--- config.mk ---
export PLATFORM = asap7
export DESIGN_NAME = sine_burst_ctrl
export DESIGN_NICKNAME = d
export VERILOG_FILES = /design/src/rtl/sine_burst_ctrl.sv
export SDC_FILE = /design/constraint.sdc
export NUM_CORES = 1
export LEC_CHECK = 0
export BUFFER_PORTS_ARGS = -buffer_cell BUFx2_ASAP7_75t_R
export CAP_MARGIN = 25
export CORE_MARGIN = 2
export CORE_UTILIZATION = 41
export CORNER = BC
export CTS_CLUSTER_SIZE = 16
export DETAILED_ROUTE_END_ITERATION = 10
export PLACE_DENSITY = 0.73
export SETUP_SLACK_MARGIN = 5.0
export SYNTH_ARGS = -nofsm -noshare
export SYNTH_HDL_FRONTEND = slang
export SYNTH_SLANG_ARGS = --single-unit
--- constraint.sdc ---
# times in ps, capacitances in fF
create_clock -name clk -period 265 [get_ports clk]
set_input_delay 53 -clock clk [delete_from_list [all_inputs] [get_ports clk]]
set_output_delay 53 -clock clk [all_outputs]
set_load 5 [all_outputs]
--- src/rtl/sine_burst_ctrl.sv ---
`default_nettype none
// ============================================================================
// Module      : sine_burst_ctrl
// Description : Sequences the Sine_dac enable through a programmable number
//               of ON/OFF bursts measured in clock cycles.
// Revision    : 1.0 - initial release
// ============================================================================
module sine_burst_ctrl #(
    parameter int CNT_WIDTH   = 16,
    parameter int BURST_WIDTH = 8
) (
    input  logic                   clk,
    input  logic                   rst,
    input  logic                   start,
    input  logic                   abort,
    input  logic [CNT_WIDTH-1:0]   on_cycles,
    input  logic [CNT_WIDTH-1:0]   off_cycles,
    input  logic [BURST_WIDTH-1:0] n_bursts,
    output logic                   dac_en,
    output logic                   busy,
    output logic                   done,
    output logic                   cfg_err,
    output logic [BURST_WIDTH-1:0] burst_idx
);

    typedef enum logic [1:0] {
        ST_IDLE = 2'd0,
        ST_ON   = 2'd1,
        ST_OFF  = 2'd2
    } state_t;

    localparam logic [CNT_WIDTH-1:0]   c_cnt_one   = CNT_WIDTH'(1);
    localparam logic [BURST_WIDTH-1:0] c_burst_one = BURST_WIDTH'(1);

    state_t                   r_state;
    logic [CNT_WIDTH-1:0]     r_cnt;
    logic [CNT_WIDTH-1:0]     r_on;
    logic [CNT_WIDTH-1:0]     r_off;
    logic [BURST_WIDTH-1:0]   r_n;
    logic                     r_dac_en;
    logic                     r_busy;
    logic                     r_done;
    logic                     r_cfg_err;
    logic [BURST_WIDTH-1:0]   r_burst_idx;

    state_t                   w_state_nxt;
    logic [CNT_WIDTH-1:0]     w_cnt_nxt;
    logic [CNT_WIDTH-1:0]     w_on_nxt;
    logic [CNT_WIDTH-1:0]     w_off_nxt;
    logic [BURST_WIDTH-1:0]   w_n_nxt;
    logic                     w_done_nxt;
    logic                     w_cfg_err_nxt;
    logic [BURST_WIDTH-1:0]   w_idx_nxt;
    logic [BURST_WIDTH-1:0]   w_idx_inc;

    assign w_idx_inc = r_burst_idx + c_burst_one;

    always_ff @(posedge clk or posedge rst) begin
        if (rst) begin
            r_state     <= ST_IDLE;
            r_cnt       <= '0;
            r_on        <= '0;
            r_off       <= '0;
            r_n         <= '0;
            r_dac_en    <= 1'b0;
            r_busy      <= 1'b0;
            r_done      <= 1'b0;
            r_cfg_err   <= 1'b0;
            r_burst_idx <= '0;
        end else begin
            r_state     <= w_state_nxt;
            r_cnt       <= w_cnt_nxt;
            r_on        <= w_on_nxt;
            r_off       <= w_off_nxt;
            r_n         <= w_n_nxt;
            // Outputs are registered from the next state so they align with it
            r_dac_en    <= (w_state_nxt == ST_ON);
            r_busy      <= (w_state_nxt != ST_IDLE);
            r_done      <= w_done_nxt;
            r_cfg_err   <= w_cfg_err_nxt;
            r_burst_idx <= w_idx_nxt;
        end
    end

    always_comb begin
        w_state_nxt   = r_state;
        w_cnt_nxt     = r_cnt;
        w_on_nxt      = r_on;
        w_off_nxt     = r_off;
        w_n_nxt       = r_n;
        w_done_nxt    = 1'b0;
        w_cfg_err_nxt = 1'b0;
        w_idx_nxt     = r_burst_idx;

        case (r_state)
            ST_IDLE: begin
                // Abort in the same cycle suppresses both acceptance and cfg_err
                if (start && !abort) begin
                    if (on_cycles != '0) begin
                        w_on_nxt    = on_cycles;
                        w_off_nxt   = off_cycles;
                        w_n_nxt     = n_bursts;
                        w_idx_nxt   = '0;
                        w_cnt_nxt   = on_cycles - c_cnt_one;
                        w_state_nxt = ST_ON;
                    end else begin
                        w_cfg_err_nxt = 1'b1;
                    end
                end
            end

            ST_ON: begin
                if (abort) begin
                    w_state_nxt = ST_IDLE;
                end else if (r_cnt == '0) begin
                    w_idx_nxt = w_idx_inc;
                    if ((r_n != '0) && (w_idx_inc == r_n)) begin
                        w_state_nxt = ST_IDLE;
                        w_done_nxt  = 1'b1;
                    end else if (r_off != '0) begin
                        w_cnt_nxt   = r_off - c_cnt_one;
                        w_state_nxt = ST_OFF;
                    end else begin
                        w_cnt_nxt   = r_on - c_cnt_one;
                    end
                end else begin
                    w_cnt_nxt = r_cnt - c_cnt_one;
                end
            end

            ST_OFF: begin
                if (abort) begin
                    w_state_nxt = ST_IDLE;
                end else if (r_cnt == '0) begin
                    w_cnt_nxt   = r_on - c_cnt_one;
                    w_state_nxt = ST_ON;
                end else begin
                    w_cnt_nxt = r_cnt - c_cnt_one;
                end
            end

            default: begin
                w_state_nxt = ST_IDLE;
            end
        endcase
    end

    assign dac_en    = r_dac_en;
    assign busy      = r_busy;
    assign done      = r_done;
    assign cfg_err   = r_cfg_err;
    assign burst_idx = r_burst_idx;

endmodule
`default_nettype wire

; ---- Yosys cells after proc, flatten, opt, wreduce, memory -nomap -nowiden
; Cells that the tools add are included.
[classes]
add_sub_neg = 5
n_mul = 0
div = 0
magnitude_cmp = 0
n_eq_ne = 10
shift = 0
mux = 30
bitwise = 0
reduce_logical = 14
[op_table]
columns = op, count
row1 = $mux W16, 8
row2 = $sub A16 B1 Y16 const B, 4
row3 = $pmux W16 S3, 1
row4 = $mux W8, 4
row5 = $reduce_bool A16 Y1, 2
row6 = $logic_not A16 Y1, 1
row7 = $mux W2, 8
row8 = $pmux W8 S2, 1
row9 = $ne A2 B2 Y1 const B, 5
row10 = $add A8 B1 Y8 const B, 1
row11 = $eq A8 B8 Y1, 1
row12 = $reduce_bool A8 Y1, 1
row13 = $mux W1, 7
row14 = $pmux W2 S3, 1
row15 = $reduce_and A6 Y1, 1
row16 = $reduce_and A5 Y1, 1
row17 = $eq A2 B1 Y1 const B, 2
row18 = $reduce_bool A2 Y1, 2
row19 = $ne A3 B3 Y1 const B, 1
row20 = $reduce_and A3 Y1, 1
row21 = $reduce_bool A3 Y1, 1
row22 = $eq A2 B2 Y1 const B, 1
row23 = $logic_and A1 B1 Y1, 2
row24 = $logic_not A2 Y1, 1
row25 = $logic_not A1 Y1, 1
[word_totals]
regBits = 70
latch_bits = 0
ramBits = 0
mem_bits_ro = 0
output_inout_bits = 12
elab_cells = 69
mem_count = 0

; ---- Longest topological paths before layout
; Gate-level depths: netlist of run 1.
[depth]
word_depth = 8
depth_mapped = 11
ltp_nobuf = 8

; ---- Least setup slack after synthesis of run 1
; Ideal clock, no wire load.
[synth_path]
path_type = reg-to-reg
from = register r_cnt[0]
to = register r_cnt[0]
setup_ps = 14.6
t_arrival_ps = 260.1
setup_slack_ps = -9.8
stages_incl_launch_ff = 11
path_buffers = 3
path_cell_list = DFFASRHQNx1 -> AND5x2 -> AND4x1 -> BUFx6f -> NAND2x2 -> OR5x1 -> OR5x1 -> BUFx6f -> NAND2x2 -> BUFx6f -> OA21x2
[synth_via]
elab_chain_len = 4
word_cells_on_any_way = 9
classes_between = 1 x add/sub / 1 x eq/ne / 5 x mux / 2 x reduce/logical
[synth_lines]
columns = element, line_no
row1 = "start, declared", 36  ; logic [CNT_WIDTH-1:0] r_cnt;
row2 = "start signal, assigned", 72  ; r_cnt <= w_cnt_nxt;
row3 = $sub A16 B1 Y16 or $logic_not A16 Y1 (tied branches), n/a
row4 = "$mux W16, on equally long branches", "134, 115"
row5 = "$mux W16, on equally long branches", "132, 113"
row6 = $pmux W16 S3, 95  ; case (r_state)
; Several ways; a longest one is shown, not always the timed one. The select of a mux whose other input is x is not followed.
; A chain may end at the register's enable or synchronous reset.

; ---- Worst setup path after layout of run 1
[layout_path]
from = register r_burst_idx[0], in the netlist burst_idx[0]
to = register r_cnt[12]
[layout_via]
elab_chain_len = 5
[layout_lines]
columns = element, line_no
row1 = "start, declared", 44  ; logic [BURST_WIDTH-1:0] r_burst_idx;
row2 = "start signal, assigned", 81  ; r_burst_idx <= w_idx_nxt;
row3 = $add A8 B1 Y8, 56  ; assign w_idx_inc = r_burst_idx + c_burst_one;
row4 = $eq A8 B8 Y1, 117  ; if ((r_n != '0) && (w_idx_inc == r_n)) begin
row5 = $logic_and A1 B1 Y1, 117
row6 = $ne A3 B3 Y1 (no line), n/a
row7 = $reduce_and A6 Y1 (no line), n/a
; No other way between the ends.

==> summary.txt, run 1 <==
Power and ir drop
  • Pwr Density: around 15,000 nW/um2
  • Lkg Pwr: approximately 0.05 uW
  • Power share of the clock group: 20.3%
  • Total Power: 1290 uW
  • NetSw: 422 uW
  • Seq pwr share: 40.0%
  • Worst vdd ir: 3.62 mV
  • Fraction of power spent switching nets: 32.7%
  • P_int: 867 uW
  • Combinational Power Share: 39.7%

Drt
  • Antenna viol nets, final: 0
  • DR pass1 iterations: 4
  • Per-cell routed wire length: 2.02 um
  • Final WL: 1570 um
  • Via count: 5,515
  • DRC Markers: 0
  • DRT iter0 DRCs: 115
  • Vias per std cell: 7.07

CTS
  • CTS tree: done
  • Hold Buf Count CTS: 0
  • Root Buffer: BUFx4
  • H-tree Lvls: 3
  • Max clock buf depth: 2
  • Worst-path clk slew: 16 ps
  • CTS Buf Count: 9
  • Num Clock Sinks: ~70
  • Worst-Skew Late Latency: roughly 47 ps

Yosys
  • Predominant post-synthesis flop cell: DFFASRHQNx1
  • Synth area leaders: DFFASRHQNx1, XNOR2x2, OA21x2
  • Sequential fraction of the synthesis area: 36.5%
  • Cell Area, Synth: 71.7 um2
  • Top-count cell post-synth: DFFASRHQNx1
  • Synth cell types: 34
  • Cell taking the most area after synthesis: DFFASRHQNx1
  • Post-Syn Area per Cell: 0.140 um2
  • Mapped Cells: 511
  • Top cells by count, synth: DFFASRHQNx1, OA21x2, NAND2x1
  • Synth top area share: around 36%
  • FF+latch count, synth: 69
  • Yosys warns: 1
  • Synth async-reset ratio: 100%

Timing
  • Final period utilization: 99.2%
  • Setup TNS: 0 ps
  • Fmax: between 3000 and 4000 MHz
  • Fin. max-slew vios: 0
  • Max-slew headroom: ~64%
  • Clock Skew: about 3.2 ps
  • Tmin final: 263 ps
  • RSZ-0062 raised after global routing: yes
  • Fin. Hold Viols: 0
  • Final count of negative-setup-slack endpoints: 0
  • Actual slew at the worst max-slew pin: ~120 ps

Final layout
  • Multi-input logic area: 42.0 um2
  • Finished Cell Area: 87.1 um2
  • FILL cells: 845
  • Finished Layout Cells: 780
  • Syn-to-layout area delta: 21.5%
  • Layout cell share with drive strength beyond 1: 43.0%
  • Nets: 724
  • Diodes inserted: 0
  • Post-layout util: about half
  • Storage element area: 26.2 um2

Global route
  • Largest net degree at the start of global routing: 37
  • Global Route Usage Sum: 6.45%
  • Grt ovf: 0
  • First-pass GRT wire length: 2530 um
  • Number of global-route vias before repair: a little over 5k

Die
  • Number of cell rows: 48
  • Initial core utilization: between 40% and 50%
  • Die ar.: 297 um2
  • Io pins: 56
  • Die width: about 17 um
  • Die span in y: 17.2 um
  • Core box area: 171 um2

Worst setup path
  • Worst flop-to-flop path startpoint: burst_idx[0]
  • Reg2reg path depth: 9
  • CP Data Arrival Time: 306 ps
  • Worst reg-to-reg setup slack: 2 ps
  • Critical-path maximum fanout: 6
  • Critical Path RT: 308 ps
  • Startpoint Class: register
  • Worst r2r dst: r_cnt[12]
  • Crit Path Category: reg -> reg
  • Kind of end point of the critical path: register

Placement
  • Post-DP HPWL: 1250 um
  • DP Cell Count: 759
  • Gpl congestion: 0.621
  • Placed instance area: approximately 85 um2
  • IO buf count: 55

Hold path
  • Hold crit path type: in -> reg
  • Hold Crit Start: off_cycles[11]
  • Hold depth: 2
  • Hold path endpoint: r_off[11]

Outcome
  • Outcome: finished, final reports clean

Flow run
  • Maxcap violations: 0
==> cell usage in the layout (no fill, tap or decap), types with 2 or more instances in the layout <==
master,Yosys,layout
AO222x2,3,3
XNOR2x2,46,46
AND2x2,16,16
NOR2x1,3,2
OA21x2,67,67
AND5x2,1,2
INVx1,33,32
OR3x2,0,2
BUFx4,0,9
TIEHIx1,1,69
NAND2x1,55,54
AND3x1,24,24
NAND2x2,2,4
XOR2x2,6,6
OAI21x1,7,7
AO21x1,35,34
BUFx3,6,54
OR2x2,7,7
INVx3,1,2
AND5x1,8,7
AOI21x1,18,18
OR3x1,14,12
AO221x1,5,5
AO32x1,9,9
OR5x1,6,5
INVx2,1,2
DFFASRHQNx1,69,69
AND4x1,16,16
OR4x1,7,7
BUFx6f,4,9
BUFx2,19,58
BUFx8,0,2
AO22x1,18,18
==> critical path, stage by stage, from the launching register on <==
cell,delay (ps)
DFFASRHQNx1,52
OR5x1,46
XNOR2x2,26
AOI21x1,7
OA21x2,18
OR5x2,49
BUFx6f,19
BUFx6f,13
AO21x1,14
OA21x2,12
==> per-layer routing <==
layer  up-vias  GRT usage, %  wire length [um]
M1        2093             -                 -
M2        3013          14.2               584
M3         344          12.6               757
M4          63          1.56               146
M5           2          3.02                85
M6           0             0                 0
M7           -             0                 0
==> logic make-up (layout without fill, tap and decap cells) <==
group | count (synthesis) | in the layout | share of synthesized area [%]
compound gates | 165 | 165 | 25.1
flops | 69 | 69 | 36.5
simple gates | 160 | 161 | 21.1
other cells | 1 | 69 | 0.0610
xor+xnor | 52 | 52 | 11.6
buf+inv | 64 | 168 | 5.67
==> cell type report <==
type                            instances  share of cell area [%]
Multi-Input combinational cell        378                    48.2
Sequential cell                        69                    30.0
Timing Repair Buffer                  118                    11.5
Clock inverter                          1                  0.0837
Clock buffer                           14                    1.71
Tap cell                               96                    3.21
Inverter                               35                    1.82
Tie cell                               69                    3.46
==> state kept, by name, summed over array words and instances (netlist names), 8 cells and up <==
register,cells
r_cnt,16
r_off,16
r_n,8
burst_idx,8
r_on,16
==> worst max path at each step <==
| stage | from | endpoint | slack (ps) | depth (start not counted) |
|---|---|---|---|---|
| finish | burst_idx[0] | r_cnt[12] | 2 | 9 |
| CTS | burst_idx[0] | r_cnt[9] | 3 | 8 |
| global route | burst_idx[0] | r_cnt[12] | -4 | 9 |
| detailed placement | on_cycles[4] | r_cnt[4] | 3 | 8 |
| global placement | on_cycles[4] | r_on[9] | 8 | 8 |
| floorplan | r_cnt[0] | r_cnt[0] | -0.7 | 10 |
==> stage by stage <==
| step | setup slack [ps] | hold WS, ps |
|---|---|---|
| after global routing | -3.55 | 15.1 |
| after detailed placement | 2.67 | 50.6 |
| final | 2.11 | 18.3 |
| after floorplan | -0.663 | 44.9 |
| after CTS | 2.76 | 16.5 |
| after global placement | 7.67 | 50.1 |
==> power by group through the flow <==
stage                     registers, uW  logic [uW]  clock network, uW
final                               515         512                261
after floorplan                     538         375                  0
after global placement              521         496                  0
after global routing                521         534                277
after detailed placement            523         503                  0
after CTS                           515         506                265
==> timing repair <==
action / 4_1_cts / 5_1_grt
setup buffers: 0 / 4
gates resized for setup: 3 / 5
cloned: 1 / 1
pin swaps: 3 / 9
setup endpoints to repair: 15 / 17
No activity file was read; power rests on OpenSTA's default activity.
==> run 2: changes to the inputs <==
--- a/config.mk
+++ b/config.mk
@@ -12,7 +12,7 @@
 export CORNER = BC
 export CTS_CLUSTER_SIZE = 16
 export DETAILED_ROUTE_END_ITERATION = 10
-export PLACE_DENSITY = 0.73
+export PLACE_DENSITY = 0.71
 export SETUP_SLACK_MARGIN = 5.0
 export SYNTH_ARGS = -nofsm -noshare
 export SYNTH_HDL_FRONTEND = slang
==> constraint.sdc (replaced) <==
# times in ps, capacitances in fF
create_clock -name clk -period 318 [get_ports clk]
set_input_delay 63.6 -clock clk [delete_from_list [all_inputs] [get_ports clk]]
set_output_delay 63.6 -clock clk [all_outputs]
set_load 5 [all_outputs]
==> summary.txt, run 2 (synthesis gave the netlist of run 1 again) <==
Worst setup path
  • Slowest stage delay, CP: 56 ps
  • Reg2reg path depth: 8
  • Critical Path RT: 351 ps
  • Startpoint Class: register
  • Critical path's slowest cell: DFFASRHQNx1
  • Worst flop-to-flop path startpoint: r_cnt[9]
  • CP Launch Point: r_cnt[9]
  • Critical-path maximum fanout: 15
  • Crit Path Category: reg -> reg
  • CP Data Arrival Time: approximately 330 ps
  • CP Cell Sequence: AND4x1 > AND5x1 > NAND2x2 > OR5x1 > OR5x1 > BUFx6f > AND5x1 > AOI21x1
  • Kind of end point of the critical path: register

Power and ir drop
  • NetSw: 352 uW
  • Worst vdd ir: ~2.8 mV
  • Pwr Density: about 13,000 nW/um2
  • Seq pwr share: 41.4%
  • P_int: 744 uW
  • Lkg Pwr: 0.0450 uW
  • Combinational Power Share: 32.4%
  • Fraction of power spent switching nets: 32.1%
  • Power share of the clock group: 26.1%

Final layout
  • Diodes inserted: 0
  • Post-layout util: 48.5%
  • Layout cell share with drive strength beyond 1: a little under two fifths
  • Multi-input logic area: roughly 42 um2
  • FILL cells: 881
  • Storage element area: 26.2 um2
  • Commonest non-fill, non-tap cells in the layout: DFFASRHQNx1, TIEHIx1, OA21x2, BUFx2, NAND2x1
  • Syn-to-layout area delta: 15.4%
  • Nets: 675
  • Registers with the most flip-flops: r_cnt (16), r_off (16), r_on (16)

CTS
  • H-tree Lvls: 3
  • Post-CTS setup buffers: 0
  • Hold Buf Count CTS: 0
  • Root Buffer: BUFx4
  • Post-CTS Resized: 0
  • CTS Buf Count: 9
  • CTS tree: done
  • Worst-path clk slew: 16 ps
  • Max clock buf depth: 2
  • Worst-Skew Late Latency: 48 ps
  • Num Clock Sinks: 69

Placement
  • Post-DP HPWL: 1240 um
  • Gpl congestion: 0.591
  • IO buf count: 55
  • Dpl ws: 0.869 ps

Die
  • Die ar.: around 300 um2
  • Die width: 17.2 um
  • Io pins: 56
  • Die span in y: around 17 um
  • Number of cell rows: 48
  • Core box area: 171 um2
  • Initial core utilization: between 40% and 50%

Drt
  • Final WL: 1580 um
  • Antenna viol nets, final: 0
  • Per-cell routed wire length: 2.16 um
  • M2 Wirelength: 613 um
  • DRC Markers: 0
  • M4 routed WL: 145 um
  • Via count: 5,407
  • DR pass1 iterations: 4
  • Vias per std cell: 7.40
  • M3 WL: 753 um
  • DRT iter0 DRCs: 171

Timing
  • Clock Skew: roughly 3.3 ps
  • Final period utilization: 92.7%
  • Fin. max-slew vios: 0
  • Post-route setup slack: 23.1 ps
  • Max-slew headroom: 67.9%
  • Fin. Hold Viols: 0
  • Actual slew at the worst max-slew pin: 103 ps
  • Final count of negative-setup-slack endpoints: 0
  • Setup TNS: 0 ps
  • Fmax: 3390 MHz
  • RSZ-0062 raised after global routing: no
  • Tmin final: 295 ps

Global route
  • GR Util M2: between 10% and 20%
  • Largest net degree at the start of global routing: 43
  • Global Route Usage Sum: 6.40%
  • Grt ovf: 0
  • First-pass GRT wire length: approximately 2500 um
  • GR M4 Demand/Resource: under 10%
  • Number of global-route vias before repair: 4,781
  • M3 Track Usage GR: 12.2%
  • Most Crowded Layer GR: M2

Hold path
  • Hold depth: 2
  • Hold Crit Start: abort
  • Hold crit path type: in -> reg

Flow run
  • Maxcap violations: 0

Outcome
  • Outcome: finished, final reports clean
==> run 2: final cells by class <==
| class | instances | share of cell area, % |
|---|---|---|
| Multi-Input combinational cell | 377 | 50.1 |
| Sequential cell | 69 | 31.6 |
| Timing Repair Buffer | 70 | 6.78 |
| Tie cell | 69 | 3.64 |
| Tap cell | 96 | 3.38 |
| Clock buffer | 14 | 2.45 |
| Inverter | 35 | 1.92 |
| Clock inverter | 1 | 0.106 |
==> run 2: final timing paths <==
check                      slack (ps)         to
min                                28       done
max in group asynchronous         207   r_on[14]
min reg2reg                        50  r_cnt[10]
min in group asynchronous          29     r_n[4]
max                                23  r_cnt[10]
max reg2reg                        23  r_cnt[10]
==> run 2: power by group through the flow <==
stage | sequential (uW) | clock (uW) | combinational, uW
3_5_place_dp | 461 | 0 | 354
2_1_floorplan | 448 | 0 | 312
5_1_grt | 460 | 297 | 371
3_3_place_gp | 459 | 0 | 349
6_report | 455 | 287 | 355
4_1_cts | 454 | 289 | 355
==> run 2: metal layers <==
metal  vias to the layer above  share of wire, %
M1                        1994                 -
M2                        3001                39
M3                         359                48
M4                          53               9.2
M5                           0               4.2
M6                           0                 0
M7                           -                 0
==> run 2: stage by stage <==
stage | hold slack, ps | power [uW] | cells | instance area, um2
2_1_floorplan | 44.9 | 760 | 579 | 74.7
3_3_place_gp | 49.0 | 808 | 716 | 80.7
3_5_place_dp | 49.2 | 814 | 716 | 80.7
4_1_cts | 26.7 | 1100 | 731 | 82.8
5_1_grt | 25.8 | 1130 | 731 | 82.8
6_report | 28.1 | 1100 | 731 | 82.8
==> run 2: worst max-delay path, delay by kind of cell, from the launching register on <==
family                 cells  cell delay (ps)
AOI/OAI and AO/OA          1               10
buffers and inverters      1               24
DFF                        1               56
and+or+nand+nor            6              185
==> run 3: changes to the inputs <==
--- a/config.mk
+++ b/config.mk
@@ -10,6 +10,7 @@
 export CORE_MARGIN = 2
 export CORE_UTILIZATION = 41
 export CORNER = BC
+export CTS_BUF_LIST = BUFx2_ASAP7_75t_R
 export CTS_CLUSTER_SIZE = 16
 export DETAILED_ROUTE_END_ITERATION = 10
 export PLACE_DENSITY = 0.71
==> summary.txt, run 3 (synthesis gave the netlist of run 1 again) <==
Power and ir drop
  • Combinational Power Share: 36.6%
  • Total Power: a little under 1000 uW
  • Worst vdd ir: roughly 2.4 mV
  • Seq pwr share: 46.6%
  • P_int: 620 uW
  • Power share of the clock group: 16.8%
  • Pwr Density: 11,900 nW/um2
  • Lkg Pwr: around 0.044 uW
  • Fraction of power spent switching nets: a little over a third
  • NetSw: 352 uW

Final layout
  • Finished Layout Cells: 731
  • Layout cell share with drive strength beyond 1: 37.6%
  • Syn-to-layout area delta: 13.9%
  • Finished Cell Area: 81.8 um2
  • Diodes inserted: 0
  • Post-layout util: 47.9%
  • Commonest non-fill, non-tap cells in the layout: DFFASRHQNx1, TIEHIx1, OA21x2, BUFx2, NAND2x1
  • Registers with the most flip-flops: r_cnt (16), r_off (16), r_on (16)
  • Nets: around 680

Hold path
  • Hold path endpoint: r_off[8]
  • Hold depth: 2
  • Hold Crit Start: off_cycles[8]
  • Hold crit path type: in -> reg

Worst setup path
  • Critical path's slowest cell: DFFASRHQNx1
  • Worst r2r dst: r_cnt[10]
  • CP Data Arrival Time: 331 ps
  • Startpoint Class: register
  • Kind of end point of the critical path: register
  • Crit Path Category: reg -> reg
  • Worst flop-to-flop path startpoint: r_cnt[9]
  • Worst reg-to-reg setup slack: 21 ps
  • Critical Path RT: about 350 ps
  • Slowest stage delay, CP: 58 ps
  • Critical-path maximum fanout: 15
  • Reg2reg path depth: 8
  • CP Cell Sequence: AND4x1 > AND5x1 > NAND2x2 > OR5x1 > OR5x1 > BUFx6f > AND5x1 > AOI21x1

Die
  • Initial core utilization: 42.0%
  • Number of cell rows: 48
  • Die ar.: 297 um2
  • Core box area: 171 um2
  • Die width: between 15 and 20 um
  • Die span in y: 17.2 um
  • Io pins: 56

Placement
  • Post-DP HPWL: 1240 um
  • DP Cell Count: 716
  • Gpl congestion: 0.591
  • Placed instance area: 80.7 um2
  • IO buf count: 55

Timing
  • Final count of negative-setup-slack endpoints: 0
  • Fin. max-slew vios: 0
  • Fmax: 3360 MHz
  • Final period utilization: 93.5%
  • Actual slew at the worst max-slew pin: 104 ps
  • Fin. Hold Viols: 0
  • Clock Skew: 4.21 ps
  • Tmin final: about 300 ps
  • Setup TNS: 0 ps
  • RSZ-0062 raised after global routing: no
  • Max-slew headroom: between 60% and 70%

CTS
  • Worst-Skew Late Latency: 48 ps
  • Root Buffer: BUFx2
  • Hold Buf Count CTS: 0
  • H-tree Lvls: 3
  • Worst-path clk slew: about 27 ps
  • CTS Buf Count: 9
  • CTS tree: done
  • Post-CTS Resized: 0
  • Max clock buf depth: 2
  • Post-CTS setup buffers: 0
  • Num Clock Sinks: about 70

Drt
  • DRT iter0 DRCs: 178
  • Via count: 5,363
  • Final WL: 1580 um
  • DR pass1 iterations: 2
  • Per-cell routed wire length: 2.16 um
  • Antenna viol nets, final: 0
  • Vias per std cell: 7.34
  • DRC Markers: 0

Global route
  • First-pass GRT wire length: approximately 2500 um
  • Number of global-route vias before repair: between 4k and 5k
  • Largest net degree at the start of global routing: 43
  • Grt ovf: 0
  • Global Route Usage Sum: 6.40%

Flow run
  • Maxcap violations: 0

Outcome
  • Outcome: finished, final reports clean
-- run 3: how the worst max path moves through the flow --
| stage | slack [ps] | endpoint | from |
|---|---|---|---|
| after global routing | 15 | r_cnt[10] | r_cnt[9] |
| after floorplan | 34 | r_cnt[10] | on_cycles[4] |
| after detailed placement | 0.9 | r_cnt[15] | on_cycles[3] |
| after global placement | 7 | r_cnt[11] | on_cycles[3] |
| after CTS | 24 | r_cnt[10] | r_cnt[9] |
| final | 21 | r_cnt[10] | r_cnt[9] |
-- run 3: critical path, delay by kind of cell, from the launching register on --
| kind | cells | cell delay (ps) |
|---|---|---|
| buffers and inverters | 1 | 24 |
| flip-flops | 1 | 58 |
| AND/OR/NAND/NOR | 6 | 185 |
| AO/OA/AOI/OAI | 1 | 10 |
-- run 3: metrics by stage --
| stage | hold slack [ps] | setup slack, ps |
|---|---|---|
| after floorplan | 44.9 | 34.4 |
| final | 26.9 | 20.6 |
| after detailed placement | 49.2 | 0.869 |
| after global routing | 22.6 | 15.4 |
| after global placement | 49.0 | 6.79 |
| after CTS | 24.4 | 24.0 |
-- run 3: cell type report --
| type | instances | area (um2) |
|---|---|---|
| well taps | 96 | 2.80 |
| fillers | 885 | 89.0 |
| flip-flops and latches | 69 | 26.2 |
| tie cells | 69 | 3.02 |
| clock inverters | 6 | 0.379 |
| multi-input cells | 377 | 41.5 |
| repair buffers | 70 | 5.61 |
| inverters | 35 | 1.59 |
| clock buffers | 9 | 0.656 |
-- run 3: layer usage --
metal  GRT usage [%]  wire (um)  vias up
M1                 -          -     1994
M2              15.1        618     2980
M3              12.2        760      333
M4              1.34        135       56
M5              2.58         68        0
M6                 0          0        0
M7                 0          0        -
-- run 3: power groups by stage --
stage / Combinational [uW] / Clock (uW) / Sequential [uW]
5_1_grt: 371 / 175 / 459
6_report: 355 / 163 / 453
4_1_cts: 355 / 166 / 452
3_5_place_dp: 354 / 0 / 461
2_1_floorplan: 312 / 0 / 448
3_3_place_gp: 349 / 0 / 459
